[src/rtl/dllp_acknak_rx.sv]
// ---------------------------------------------------------------------------
// dllp_acknak_rx
//
// Receive-side Ack/Nak DLLP processor sitting in front of the replay buffer.
// Three 16-bit words make one DLLP:
//   word0 = {type[7:0], byte1}
//   word1 = {rsvd[3:0], seq[11:0]}
//   word2 = CRC-16 (inverted remainder, poly 0x100B, init 0xFFFF)
// Good Ack/Nak DLLPs whose sequence number lies inside the outstanding window
// are forwarded as a one-cycle write strobe. The block also owns AckD_SEQ and
// REPLAY_NUM, and pulses retrain when REPLAY_NUM rolls over from 3 to 0.
//
// Ports:
//   clk          single clock, rising edge
//   reset        asynchronous, active-high
//   dllp_valid   dllp_data carries a DLLP word this cycle
//   dllp_sop     with dllp_valid, marks word0 of a DLLP
//   dllp_data    DLLP word
//   next_tx_seq  sequence number of the next TLP to be transmitted
//   tim_out      replay timer expiry pulse
//   we           one-cycle strobe to the replay buffer
//   ack_nak      01 ACK, 10 NAK, 00 when we is low
//   seq          AckNak_Seq_Num of the last forwarded DLLP
//   acked_seq    AckD_SEQ, last acknowledged sequence number
//   crc_err      one-cycle pulse, DLLP dropped for bad CRC
//   seq_err      one-cycle pulse, Ack/Nak dropped for out-of-window sequence
//   replay_num   current REPLAY_NUM
//   retrain      one-cycle pulse on REPLAY_NUM rollover
// ---------------------------------------------------------------------------
module dllp_acknak_rx (
    input  logic        clk,
    input  logic        reset,
    input  logic        dllp_valid,
    input  logic        dllp_sop,
    input  logic [15:0] dllp_data,
    input  logic [11:0] next_tx_seq,
    input  logic        tim_out,
    output logic        we,
    output logic [1:0]  ack_nak,
    output logic [11:0] seq,
    output logic [11:0] acked_seq,
    output logic        crc_err,
    output logic        seq_err,
    output logic [1:0]  replay_num,
    output logic        retrain
);

    typedef enum logic [1:0] {
        IDLE = 2'd0,
        W1   = 2'd1,
        W2   = 2'd2
    } state_t;

    localparam logic [7:0]  TYPE_ACK = 8'h00;
    localparam logic [7:0]  TYPE_NAK = 8'h10;
    localparam logic [15:0] CRC_POLY = 16'h100B;

    state_t      state;
    state_t      state_nxt;
    logic        capture_w0;
    logic        capture_w1;
    logic        frame_done;
    logic [15:0] word0;
    logic [15:0] word1;

    // Evaluation stage: the CRC compare and type decode are registered at
    // the word2 edge so the window check and state update get a full cycle.
    logic        ev_valid;
    logic        ev_crc_ok;
    logic        ev_is_ack;
    logic        ev_is_nak;
    logic [11:0] ev_seq;
    logic [11:0] ev_next_tx;

    logic [11:0] seq_dist;
    logic [11:0] seq_window;
    logic        in_window;
    logic        is_cmd;
    logic        ack_good;
    logic        nak_good;
    logic        bad_crc;
    logic        bad_seq;
    logic        replay_inc;

    // CRC-16 over word0 then word1, high byte first, each byte MSB first.
    // Walking the concatenation from bit 31 down gives exactly that order.
    // The returned value is the inverted remainder, i.e. the expected word2.
    function automatic logic [15:0] dllp_crc(input logic [31:0] data);
        logic [15:0] rem;
        rem = 16'hFFFF;
        for (int i = 31; i >= 0; i--) begin
            if (rem[15] ^ data[i]) begin
                rem = {rem[14:0], 1'b0} ^ CRC_POLY;
            end else begin
                rem = {rem[14:0], 1'b0};
            end
        end
        return ~rem;
    endfunction

    // Frame assembly state register.
    always_ff @(posedge clk or posedge reset) begin
        if (reset) begin
            state <= IDLE;
        end else begin
            state <= state_nxt;
        end
    end

    // Next-state decode. A sop always restarts a frame, whatever state we
    // are in, so a truncated DLLP is simply abandoned. Invalid cycles hold.
    always_comb begin
        state_nxt  = state;
        capture_w0 = 1'b0;
        capture_w1 = 1'b0;
        frame_done = 1'b0;
        if (dllp_valid) begin
            if (dllp_sop) begin
                capture_w0 = 1'b1;
                state_nxt  = W1;
            end else begin
                case (state)
                    IDLE: state_nxt = IDLE;
                    W1: begin
                        capture_w1 = 1'b1;
                        state_nxt  = W2;
                    end
                    W2: begin
                        frame_done = 1'b1;
                        state_nxt  = IDLE;
                    end
                    default: state_nxt = IDLE;
                endcase
            end
        end
    end

    // Word capture registers for the frame in flight.
    always_ff @(posedge clk or posedge reset) begin
        if (reset) begin
            word0 <= 16'h0000;
            word1 <= 16'h0000;
        end else begin
            if (capture_w0) begin
                word0 <= dllp_data;
            end
            if (capture_w1) begin
                word1 <= dllp_data;
            end
        end
    end

    // Evaluation stage register, loaded when word2 arrives. next_tx_seq is
    // only looked at here, on the word2 cycle.
    always_ff @(posedge clk or posedge reset) begin
        if (reset) begin
            ev_valid   <= 1'b0;
            ev_crc_ok  <= 1'b0;
            ev_is_ack  <= 1'b0;
            ev_is_nak  <= 1'b0;
            ev_seq     <= 12'h000;
            ev_next_tx <= 12'h000;
        end else begin
            ev_valid <= frame_done;
            if (frame_done) begin
                ev_crc_ok  <= (dllp_crc({word0, word1}) == dllp_data);
                ev_is_ack  <= (word0[15:8] == TYPE_ACK);
                ev_is_nak  <= (word0[15:8] == TYPE_NAK);
                ev_seq     <= word1[11:0];
                ev_next_tx <= next_tx_seq;
            end
        end
    end

    // Sequence window check, all modulo 4096: the received number must lie
    // between AckD_SEQ and next_tx_seq-1 inclusive. Measuring both distances
    // from AckD_SEQ makes the wrap at 4095->0 fall out of the subtraction.
    always_comb begin
        seq_dist   = ev_seq - acked_seq;
        seq_window = ev_next_tx - 12'd1 - acked_seq;
        in_window  = (seq_dist <= seq_window);
        is_cmd     = ev_valid & ev_crc_ok & (ev_is_ack | ev_is_nak);
        bad_crc    = ev_valid & ~ev_crc_ok;
        bad_seq    = is_cmd & ~in_window;
        ack_good   = is_cmd & in_window & ev_is_ack & (ev_seq != acked_seq);
        nak_good   = is_cmd & in_window & ev_is_nak;
        replay_inc = nak_good | tim_out;
    end

    // Result and link-state registers. A forward-progress ACK clears
    // REPLAY_NUM and overrides a coincident timer expiry; a NAK and a timer
    // expiry in the same cycle collapse into one increment.
    always_ff @(posedge clk or posedge reset) begin
        if (reset) begin
            we         <= 1'b0;
            ack_nak    <= 2'b00;
            seq        <= 12'h000;
            acked_seq  <= 12'hFFF;
            crc_err    <= 1'b0;
            seq_err    <= 1'b0;
            replay_num <= 2'd0;
            retrain    <= 1'b0;
        end else begin
            we      <= ack_good | nak_good;
            crc_err <= bad_crc;
            seq_err <= bad_seq;
            retrain <= 1'b0;
            if (ack_good) begin
                ack_nak <= 2'b01;
            end else if (nak_good) begin
                ack_nak <= 2'b10;
            end else begin
                ack_nak <= 2'b00;
            end
            if (ack_good | nak_good) begin
                seq       <= ev_seq;
                acked_seq <= ev_seq;
            end
            if (ack_good) begin
                replay_num <= 2'd0;
            end else if (replay_inc) begin
                replay_num <= replay_num + 2'd1;
                retrain    <= (replay_num == 2'd3);
            end
        end
    end

endmodule

[config.mk]
export PLATFORM = asap7
export DESIGN_NAME = dllp_acknak_rx
export DESIGN_NICKNAME = d
export VERILOG_FILES = /design/src/rtl/dllp_acknak_rx.sv
export SDC_FILE = /design/constraint.sdc
export NUM_CORES = 1
export LEC_CHECK = 0
export ABC_AREA = 1
export BUFFER_PORTS_ARGS = -buffer_cell BUFx2_ASAP7_75t_R
export CAP_MARGIN = 15
export CORE_MARGIN = 1
export CORE_UTILIZATION = 47
export CORNER = WC
export DETAILED_ROUTE_END_ITERATION = 8
export GPL_ROUTABILITY_DRIVEN = 0
export PLACE_DENSITY = 0.69
export SYNTH_ARGS = -nofsm -noshare
export SYNTH_HDL_FRONTEND = slang
export SYNTH_SLANG_ARGS = --single-unit
[constraint.sdc]
# times in ps, capacitances in fF
create_clock -name clk -period 735 [get_ports clk]
set_clock_uncertainty 10 [all_clocks]
set_input_delay 36.75 -clock clk [delete_from_list [all_inputs] [get_ports clk]]
set_output_delay 36.75 -clock clk [all_outputs]
set_load 1 [all_outputs]
[asap7_excerpts/config.mk]
# From asap7/config.mk (excerpt)
# A value set with ?= is a default, which the design's own settings replace.
export DONT_USE_CELLS          = *x1p*_ASAP7* *xp*_ASAP7*
export DONT_USE_CELLS          += SDF* ICG*
export IO_PLACER_H             ?= M4
export IO_PLACER_V             ?= M5
export PLACE_DENSITY ?= 0.60
export MIN_ROUTING_LAYER       ?= M2
export MIN_CLK_ROUTING_LAYER   ?= M4
export MAX_ROUTING_LAYER       ?= M7
[asap7_excerpts/tech.lef]
# From asap7/lef/asap7_tech_1x_201209.lef (excerpt)
LAYER M1
  TYPE ROUTING ;
  DIRECTION VERTICAL ;
  PITCH 0.036 ;
  WIDTH 0.018 ;
END M1
LAYER M2
  TYPE ROUTING ;
  DIRECTION HORIZONTAL ;
  WIDTH 0.018 ;
  PITCH 0.045 0.036 ;
END M2
LAYER M3
  TYPE ROUTING ;
  DIRECTION VERTICAL ;
  PITCH 0.036 ;
  WIDTH 0.018 ;
END M3
LAYER M4
  TYPE ROUTING ;
  DIRECTION HORIZONTAL ;
  PITCH 0.048 ;
  WIDTH 0.024 ;
END M4
LAYER M5
  TYPE ROUTING ;
  DIRECTION VERTICAL ;
  PITCH 0.048 ;
  WIDTH 0.024 ;
END M5
LAYER M6
  TYPE ROUTING ;
  DIRECTION HORIZONTAL ;
  PITCH 0.064 ;
  WIDTH 0.032 ;
END M6
LAYER M7
  TYPE ROUTING ;
  DIRECTION VERTICAL ;
  PITCH 0.064 ;
  WIDTH 0.032 ;
  TYPE ROUTING ;
  DIRECTION VERTICAL ;
END M7
# From asap7/lef/asap7sc7p5t_28_R_1x_220121a.lef (excerpt)
SITE asap7sc7p5t
  CLASS CORE ;
  SIZE 0.054 BY 0.270 ;
END asap7sc7p5t
[asap7_excerpts/setRC.tcl]
# From asap7/setRC.tcl (excerpt)
# kohm/um and fF/um, for estimates until the routed wires are extracted.
set_layer_rc -layer M2 -resistance 4.62311E-02 -capacitance 1.84542E-01
set_layer_rc -layer M3 -resistance 3.63251E-02 -capacitance 1.53955E-01
set_layer_rc -layer M4 -resistance 2.03083E-02 -capacitance 1.89434E-01
set_layer_rc -layer M5 -resistance 1.93005E-02 -capacitance 1.71593E-01
set_layer_rc -layer M6 -resistance 1.18619E-02 -capacitance 1.76146E-01
set_layer_rc -layer M7 -resistance 1.25311E-02 -capacitance 1.47030E-01
set_wire_rc -signal -resistance 3.23151E-02 -capacitance 1.73323E-01
set_wire_rc -clock -resistance 5.13971E-02 -capacitance 1.44549E-01
[asap7_excerpts/cells.lib]
/* Excerpt of the cell library that the flow read, with its values unchanged. Cells: for some kinds
   of gate, the type with the most instances after synthesis. Some cells of the worst setup path
   after synthesis are included. Some of that path's arcs have their delay table, in full. The other
   tables are samples, cut to their first index points. Units and nominal conditions, the same in
   each file, are given once. Everything else is left out. */
/* asap7/lib/NLDM/asap7sc7p5t_AO_RVT_SS_nldm_211120.lib.gz */
library (asap7sc7p5t_AO_RVT_SS_nldm_211120) {
  delay_model : table_lookup;
  capacitive_load_unit (1,ff);
  leakage_power_unit : "1pW";
  time_unit : "1ps";
  voltage_unit : "1V";
  nom_temperature : 100;
  nom_voltage : 0.63;
  operating_conditions (PVT_0P63V_100C) {
    process : 1;
    temperature : 100;
    voltage : 0.63;
  }
  lu_table_template (delay_template_7x7_x1) {
    variable_1 : input_net_transition;
    variable_2 : total_output_net_capacitance;
  }
  cell (AOI21x1_ASAP7_75t_R) {
    area : 0.11664;
    pin (Y) {
      direction : output;
      function : "(!A1 * !B) + (!A2 * !B)";
      timing () {
        related_pin : "A2";
        timing_sense : negative_unate;
        timing_type : combinational;
        cell_rise (delay_template_7x7_x1) {
          index_1 ("5, 10, 20, 40, 80, 160, 320");
          index_2 ("0.36, 0.72, 1.44, 2.88, 5.76, 11.52, 23.04");
          values ( \
            "12.5109, 14.838, 19.4455, 28.5967, 46.8341, 83.2848, 156.095", \
            "13.9075, 16.2542, 20.8773, 30.0598, 48.3105, 84.7338, 157.555", \
            "16.424, 18.8221, 23.4439, 32.6812, 50.951, 87.3792, 160.26", \
            "19.9613, 22.8421, 28.1972, 37.7186, 55.9967, 92.5412, 165.263", \
            "24.6821, 28.2825, 34.9589, 46.445, 66.3129, 102.806, 175.137", \
            "30.551, 35.4307, 43.721, 58.2718, 82.5245, 122.307, 196.061", \
            "38.846, 44.9548, 55.9164, 74.4732, 104.993, 154.73, 236.706" \
          );
        }
      }
    }
    pin (A1) {
      direction : input;
      capacitance : 1.02945;
    }
    pin (A2) {
      direction : input;
      capacitance : 0.885352;
    }
    pin (B) {
      direction : input;
      capacitance : 1.06635;
    }
  }
}
/* asap7/lib/NLDM/asap7sc7p5t_INVBUF_RVT_SS_nldm_220122.lib.gz */
library (asap7sc7p5t_INVBUF_RVT_SS_nldm_211120) {
  cell (INVx1_ASAP7_75t_R) {
    area : 0.04374;
    leakage_power () {
      value : 707.158;
    }
    pin (Y) {
      direction : output;
      function : "!A";
    }
    pin (A) {
      direction : input;
      capacitance : 0.578766;
    }
  }
}
/* asap7/lib/NLDM/asap7sc7p5t_OA_RVT_SS_nldm_211120.lib.gz */
library (asap7sc7p5t_OA_RVT_SS_nldm_211120) {
  cell (OAI21x1_ASAP7_75t_R) {
    area : 0.11664;
    leakage_power () {
      value : 1909.21;
    }
    pin (Y) {
      direction : output;
      function : "(!A1 * !A2) + (!B)";
    }
    pin (A1) {
      direction : input;
      capacitance : 1.02824;
    }
    pin (A2) {
      direction : input;
      capacitance : 0.874367;
    }
    pin (B) {
      direction : input;
      capacitance : 1.16756;
    }
  }
}
/* asap7/lib/NLDM/asap7sc7p5t_SIMPLE_RVT_SS_nldm_211120.lib.gz */
library (asap7sc7p5t_SIMPLE_RVT_SS_nldm_211120) {
  lu_table_template (delay_template_7x7_x1) {
    variable_1 : input_net_transition;
    variable_2 : total_output_net_capacitance;
  }
  power_lut_template (power_template_7x7_x1) {
    variable_1 : input_transition_time;
    variable_2 : total_output_net_capacitance;
  }
  cell (NAND2x1_ASAP7_75t_R) {
    area : 0.08748;
    leakage_power () {
      value : 1019.9;
    }
    pin (Y) {
      direction : output;
      function : "(!A) + (!B)";
    }
    pin (A) {
      direction : input;
      capacitance : 0.924899;
    }
    pin (B) {
      direction : input;
      capacitance : 0.924444;
    }
  }
  cell (NAND3x1_ASAP7_75t_R) {
    area : 0.16038;
    pin (Y) {
      direction : output;
      function : "(!A) + (!B) + (!C)";
      timing () {
        related_pin : "A";
        timing_sense : negative_unate;
        timing_type : combinational;
        cell_rise (delay_template_7x7_x1) {
          index_1 ("5, 10, 20, 40, 80, 160, 320");
          index_2 ("0.72, 1.44, 2.88, 5.76, 11.52, 23.04, 46.08");
          values ( \
            "14.386, 19.5142, 29.0084, 47.6538, 84.6931, 158.278, 305.634", \
            "15.8649, 20.9056, 30.6953, 49.3426, 86.5955, 160.107, 307.557", \
            "19.3449, 24.2808, 33.9947, 52.8632, 89.8683, 163.606, 310.923", \
            "25.4703, 31.375, 41.0953, 60.2667, 97.364, 171.105, 318.871", \
            "33.9441, 41.9611, 54.8731, 74.7559, 111.279, 185.693, 333.177", \
            "46.1533, 56.7409, 74.4634, 101.657, 142.172, 215.606, 363.222", \
            "64.2031, 78.7458, 102.556, 139.255, 194.451, 277.651, 424.71" \
          );
        }
      }
    }
    pin (A) {
      direction : input;
      capacitance : 1.2053;
    }
    pin (B) {
      direction : input;
      capacitance : 1.17111;
    }
    pin (C) {
      direction : input;
      capacitance : 1.11928;
    }
  }
  cell (NOR2x1_ASAP7_75t_R) {
    area : 0.08748;
    leakage_power () {
      value : 1352.53;
    }
    pin (Y) {
      direction : output;
      function : "(!A * !B)";
    }
    pin (A) {
      direction : input;
      capacitance : 0.940205;
    }
    pin (B) {
      direction : input;
      capacitance : 0.955654;
    }
  }
  cell (XOR2x2_ASAP7_75t_R) {
    area : 0.16038;
    leakage_power () {
      value : 3291.53;
    }
    pin (Y) {
      direction : output;
      function : "(A * !B) + (!A * B)";
      internal_power () {
        related_pin : "B";
        when : "!A";
        rise_power (power_template_7x7_x1) {
          index_1 ("5, 10");
          index_2 ("1.44, 2.88");
          values ( \
            "0.156537, 0.161325", \
            "0.155576, 0.160171" \
          );
        }
      }
    }
    pin (A) {
      direction : input;
      capacitance : 0.847255;
    }
    pin (B) {
      direction : input;
      capacitance : 0.901156;
    }
  }
}
---- Yosys cells after proc, flatten, opt, wreduce, memory -nomap -nowiden ----
Cells that the tools add are included.
W data, S select, Z words.
word-level totals
  register bits ........................... 94
  output and inout port bits .............. 32
operators by class
  add/sub/neg operators ................... 4
  order comparisons ....................... 1
  equal/unequal tests ..................... 6
  mux-type cells .......................... 80
  bitwise operators ....................... 76
  reductions and logical operators ........ 2
operator list
  operator                 count
  $mux W16                 32
  $mux W13                 32
  $not A4 Y4               31
  $xor A1 B1 Y1            31
  $sub A12 B12 Y12         2
  $eq A16 B16 Y1           1
  $not A16 Y16             1
  $le A12 B12 Y1           1
  $mux W2                  6
  $ne A12 B12 Y1           1
  $sub A12 B1 Y12 const B  1
  $mux W1                  10
  $and A1 B1 Y1            8
  $eq A8 B5 Y1 const B     1
  $logic_not A8 Y1         1
  $eq A2 B2 Y1 const B     2
  $or A1 B1 Y1             3
  $add A2 B1 Y2 const B    1
  $eq A2 B1 Y1 const B     1
  $not A1 Y1               2
  $reduce_bool A2 Y1       1

---- Depth between registers and ports, before layout ----
  depth after elaboration ................. 100
  gate-level depth with buffers ........... 22

---- Worst setup path before layout ----
OpenSTA, ideal clock, no wires.
  path type ............................... reg2reg
  start point ............................. register acked_seq[0]
  end point ............................... register acked_seq[10]
  data arrival time ....................... 762.2 ps
  data required time ...................... 688.5 ps
  slack ................................... -73.7 ps
  stages on the path, launching flop included .. 21
  period minus slack after synthesis ...... 808.7 ps
  cell sequence ........................... DFFASRHQNx1 INVx2 NAND2x1 INVx1 FAx1 INVx1 NOR2x1 OAI21x1 OAI21x1 AOI21x1 XOR2x2 NOR2x1 OAI21x1 NOR2x2 NAND3x1 NAND2x1 AOI21x1 NAND2x1 BUFx3 AO21x1 NAND2x1
on the way
  cells in the longest elaborated chain, start to end .. 6
  elaborated cells between the ends (all ways) .. 9
ends and longest elaborated chain
  what                                 RTL line  RTL
  start: declaration                   41        output logic [11:0] acked_seq,
  start signal: assignment             217       acked_seq <= ev_seq;
  $sub A12 B12 Y12 (on tied branches)  179, 180
  $le A12 B12 Y1                       181       in_window = (seq_dist <= seq_window);
  $and A1 B1 Y1                        185, 186
  $and A1 B1 Y1 (2 in a row)           185       ack_good = is_cmd & in_window & ev_is_ack & (ev_seq != acked_seq);
  $or A1 B1 Y1 (*)                     215       if (ack_good | nak_good) begin
Every way passes the cells marked *; elsewhere a longest branch is shown, timed or not.
A chain may end at the register's enable or synchronous reset.

---- Worst setup path after layout ----
  start point ............................. register acked_seq[0]
  end point ............................... register seq[10]
on the way
  cells in the longest elaborated chain, start to end .. 6
  elaborated cells between the ends (all ways) .. 9
ends and longest elaborated chain
  what                                 RTL line  RTL
  $sub A12 B12 Y12 (on tied branches)  179, 180
  $le A12 B12 Y1                       181
  $and A1 B1 Y1                        185, 186
  $and A1 B1 Y1 (2 in a row)           185
  $or A1 B1 Y1 (*)                     215
  end signal: assignment               216       seq <= ev_seq;
  end: declaration                     40        output logic [11:0] seq,
Marks and branches as above.

---- The excerpt's cells in the synthesized netlist ----
instances and area
  cell type         count  total area (µm²)
  INVx1             159    6.955
  NAND2x1           152    13.297
  NOR2x1            149    13.035
  OAI21x1           114    13.297
  XOR2x2            99     15.878
  AOI21x1           86     10.031
  NAND3x1           22     3.528
  other types (30)  331    61.703
  all cells         1,112  137.723

---- Cell delays on the worst setup path before layout ----
OpenSTA, ideal clock, no wires.
launch
  path type ............................... reg2reg
  clock arrival at the launching flip-flop .. 0.0 ps
arcs
  cell type    timing arc  transitions   input slew (ps)  fanout  output load (fF)  cell delay (ps)  output arrival (ps)
  DFFASRHQNx1  CLK to QN   rise to rise  0.0              3       2.83              94.7             94.7
  INVx2        A to Y      rise to fall  61.4             4       4.74              34.1             128.8
  NAND2x1      B to Y      fall to rise  36.9             2       1.49              28.7             157.4
  INVx1        A to Y      rise to fall  44.1             1       1.40              24.1             181.5
  FAx1         CI to CON   fall to rise  24.9             2       1.70              46.4             227.9
  INVx1        A to Y      rise to fall  90.2             2       1.83              37.1             265.0
  NOR2x1       A to Y      fall to rise  39.6             1       0.87              23.4             288.4
  OAI21x1      A2 to Y     rise to fall  23.9             1       0.87              16.4             304.8
  OAI21x1      A2 to Y     fall to rise  24.8             3       2.45              31.2             336.0
  AOI21x1      A2 to Y     rise to fall  47.4             4       3.14              32.4             368.4
  XOR2x2       A to Y      fall to rise  41.2             2       1.98              61.2             429.6
  NOR2x1       B to Y      rise to fall  24.1             1       1.02              18.2             447.8
  OAI21x1      A1 to Y     fall to rise  18.8             2       2.63              31.6             479.3
  NOR2x2       A to Y      rise to fall  49.6             4       4.72              36.0             515.4
  NAND3x1      A to Y      fall to rise  38.4             1       0.92              26.6             542.0
  NAND2x1      A to Y      rise to fall  33.8             2       1.43              21.1             563.1
  AOI21x1      A2 to Y     fall to rise  21.7             5       5.15              47.5             610.6
  NAND2x1      B to Y      rise to fall  83.0             2       2.32              36.6             647.2
  BUFx3        A to Y      fall to fall  42.6             10      7.42              49.7             696.8
  AO21x1       A1 to Y     fall to fall  32.1             2       1.78              44.1             740.9
  NAND2x1      A to Y      fall to rise  26.8             1       0.53              21.3             762.2
at the end point
  data arrival time ....................... 762.2 ps
  data required time ...................... 688.5 ps
  slack ................................... -73.7 ps

==> results.py <==
metrics = {
    "yosys": {
        "async_flop_share_pct": 100,
        "synth_top_area_share_pct": 25.9,
        "yosysTopAreaCell": "DFFASRHQNx1",
        "syn_area_um2": 138,
        "synth_cell_type_count": 37,
        "synth_most_common_cell": "INVx1",
        "yosys-top-cells-count": "INVx1 (159), NAND2x1 (152), NOR2x1 (149)",
        "ys_ff_latch": 94,
        "synthCells": 1112,
        "synth-main-ff-cell": "DFFASRHQNx1",
        "ys_seq_area_share_pct": 25.9,
        "yosys_warnings": 1,
        "synth.avg_cell_area_um2": 0.124,
        "synth_area_leaders": "DFFASRHQNx1 (26%), XOR2x2 (12%), NAND2x1 (9.7%), OAI21x1 (9.7%), NOR2x1 (9.5%)",
    },
    "critical_path": {
        "cp_max_fo": 8,
        "required_ps": 794,
        "critPathCaptureType": "flop",
        "r2r_start": "acked_seq[0]",
        "cp_data_arrival_time_ps": 826,
        "critPathKind": "flop to flop",
        "reg2reg_to": "seq[10]",
        "startpoint_type": "flop",
        "reg2reg_slack_ps": -32,
        "worst-r2r-cell-count": 19,
    },
    "timing": {
        "relSlewSlack_pct": 27.7,
        "setup_viol": 29,
        "rsz0062_at_grt": "yes",
        "finalMaxSlewViolations": 0,
        "tightest_slew_ps": 231,
        "max_freq_mhz": 1300,
        "fin_crit_sh_pct": 104,
        "hold_slack_ps": 7.47,
        "fin_ws_ps": -32.0,
        "finalHoldViolations": 0,
        "post-route-min-period_ps": 767,
    },
    "grt": {
        "gr-usage-all-layers_pct": 10.3,
        "grt_max_degree": 57,
        "grt_overflow": 0,
        "grt_pass1_wl_mm": 4.79,
        "grt_pass1_vias": 9968,
    },
    "clocking": {
        "cts_htree_levels": 3,
        "clk_pin_slew_worst_paths_ps": 44,
        "cts_root_buf": "BUFx4",
        "cts_tree": "built",
        "numCtsBuffers": 9,
        "clockBufferDepth": 2,
        "clk_latency_ps": 100,
        "cts_sinks": 94,
    },
    "floorplanning": {
        "die_w_um": 19.1,
        "core_um2": 290,
        "ioPinCount": 65,
        "fp.dieH_um": 19.1,
        "start_util_pct": 47.4,
        "row_count": 63,
        "die-area_um2": 365,
    },
    "layout": {
        "num_antenna_cells": 0,
        "fin_nets": 1579,
        "finalInstanceArea_um2": 173,
        "syn_to_final_growth_pct": 25.9,
        "instances_no_fill": 1675,
        "drive_gt1_share_pct": 37.8,
    },
    "min_path": {
        "min-delay-start": "dllp_data[3]",
        "min_path_type": "input port to flop",
        "hold_end": "word0[3]",
        "min_path_cells": 4,
    },
    "drt": {
        "finalWirelength_mm": 3.00,
        "ant_nets": 0,
        "drtIter0Drc": 112,
        "vias_per_cell": 6.22,
        "wl_per_cell_um": 1.79,
        "drtPass1Iterations": 4,
        "num_vias": 10400,
        "route.detailed.drc": 0,
    },
    "run_status": {
        "violations": "negative setup slack",
        "run_status": "finished with violations",
    },
    "place": {
        "place_area_um2": 164,
        "pre_cts_slack_ps": -44.4,
        "placed_cells_incl_taps": 1565,
        "io_buffers": 64,
        "post-dp-hpwl_mm": 2.45,
    },
    "power": {
        "power.density_mw_per_mm2": 9240,
        "p_leak_nw": 1780,
        "vdd_drop_max_uv": 9350,
    },
    "job": {
        "cap_violations": 0,
    },
}
power by group:
group	switching [mW]	internal (mW)
clock network	0.0425	0.0255
logic	0.716	0.666
registers	0.0257	0.124
total	0.785	0.815
placed cells by master, fill, tap and decap left out, types with 3 or more instances in the layout:
cell type      n
OAI21x1      114
NAND2x2       23
AOI21x1       86
XNOR2x1        6
BUFx6f        17
INVx4          3
AO21x1        68
TIEHIx1       94
NAND2x1      145
XOR2x2        99
NOR2x1       145
INVx1        151
OAI22x1        4
INVx2         17
DFFASRHQNx1   94
AND3x1        18
NAND3x1       21
NOR3x1         5
BUFx2        306
BUFx3         34
AND2x2        15
OR3x1          3
NOR2x2        12
INVx3          5
XNOR2x2       31
BUFx4          9
sequential cells by signal, summed over array words and instances, names as in the netlist, 2 cells and up:
name / count
word0: 16
word1: 16
acked_seq: 12
ev_next_tx: 12
ev_seq: 12
seq: 12
ack_nak: 2
replay_num: 2
state: 2
timing repair:
item	CTS	global route
setup buffers	10	14
hold endpoints to repair	97	2
endpoints found under the setup margin	30	31
resized for setup	8	13
hold buffers	68	2
pin swaps	28	37
worst max path at each step:
stage                 start           end  slack (ps)  depth (start not counted)
2_1_floorplan  acked_seq[0]  acked_seq[1]         -68                         20
6_report       acked_seq[0]       seq[10]         -32                         19
3_5_place_dp   acked_seq[0]       seq[10]         -44                         20
4_1_cts        acked_seq[0]       seq[10]         -35                         21
3_3_place_gp   acked_seq[0]        seq[9]         -30                         20
5_1_grt        acked_seq[0]       seq[10]         -70                         21
metal layers:
metal / GRT usage (%) / vias to the layer above / wire length [um]
M5: 2.13 / 0 / 66
M7: 0 / - / 0
M1: - / 4237 / -
M4: 1.73 / 61 / 181
M6: 0 / 0 / 0
M3: 24.1 / 391 / 1690
M2: 21.3 / 5732 / 1060
logic make-up after synthesis:
kind of cell               count (synthesis)  share of synthesized area (%)
xor gates and xnor gates                 138                           16.2
buffers and inverters                    201                           7.42
and+or+nand+nor                          395                           27.7
adders and majority gates                  4                          0.487
AOI/OAI and AO/OA                        279                           22.3
other                                      1                         0.0318
DFF                                       94                           25.9
critical path, stage by stage, from the launching register on:
cell	delay [ps]
DFFASRHQNx1	106
INVx2	27
BUFx6f	29
NOR2x2	15
BUFx3	32
NOR2x1	15
OAI21x1	31
BUFx2	43
XOR2x2	52
OR2x2	33
INVx1	11
OR4x1	58
OR3x1	58
NOR2x2	22
INVx2	14
AOI21x1	41
NAND2x2	31
BUFx6f	39
AO21x1	42
NAND2x1	24
metrics by stage:
stage	setup TNS, ps	util (%)	power, mW
final	-654	59.7	1.60
after global routing	-1731	59.7	1.67
after CTS	-669	59.1	1.59
after detailed placement	-1047	56.4	1.50
after global placement	-738	56.4	1.49
after floorplan	-1809	-	1.26
cell type report:
type | instances | area [um2]
fillers | 1606 | 117
well taps | 126 | 3.67
tie cells | 94 | 4.11
clock inverters | 4 | 0.379
inverters | 174 | 8.06
multi-input cells | 816 | 92.7
repair buffers | 355 | 27.6
flip-flops and latches | 94 | 35.6
clock buffers | 12 | 1.24
No activity file was read; power rests on OpenSTA's default activity.
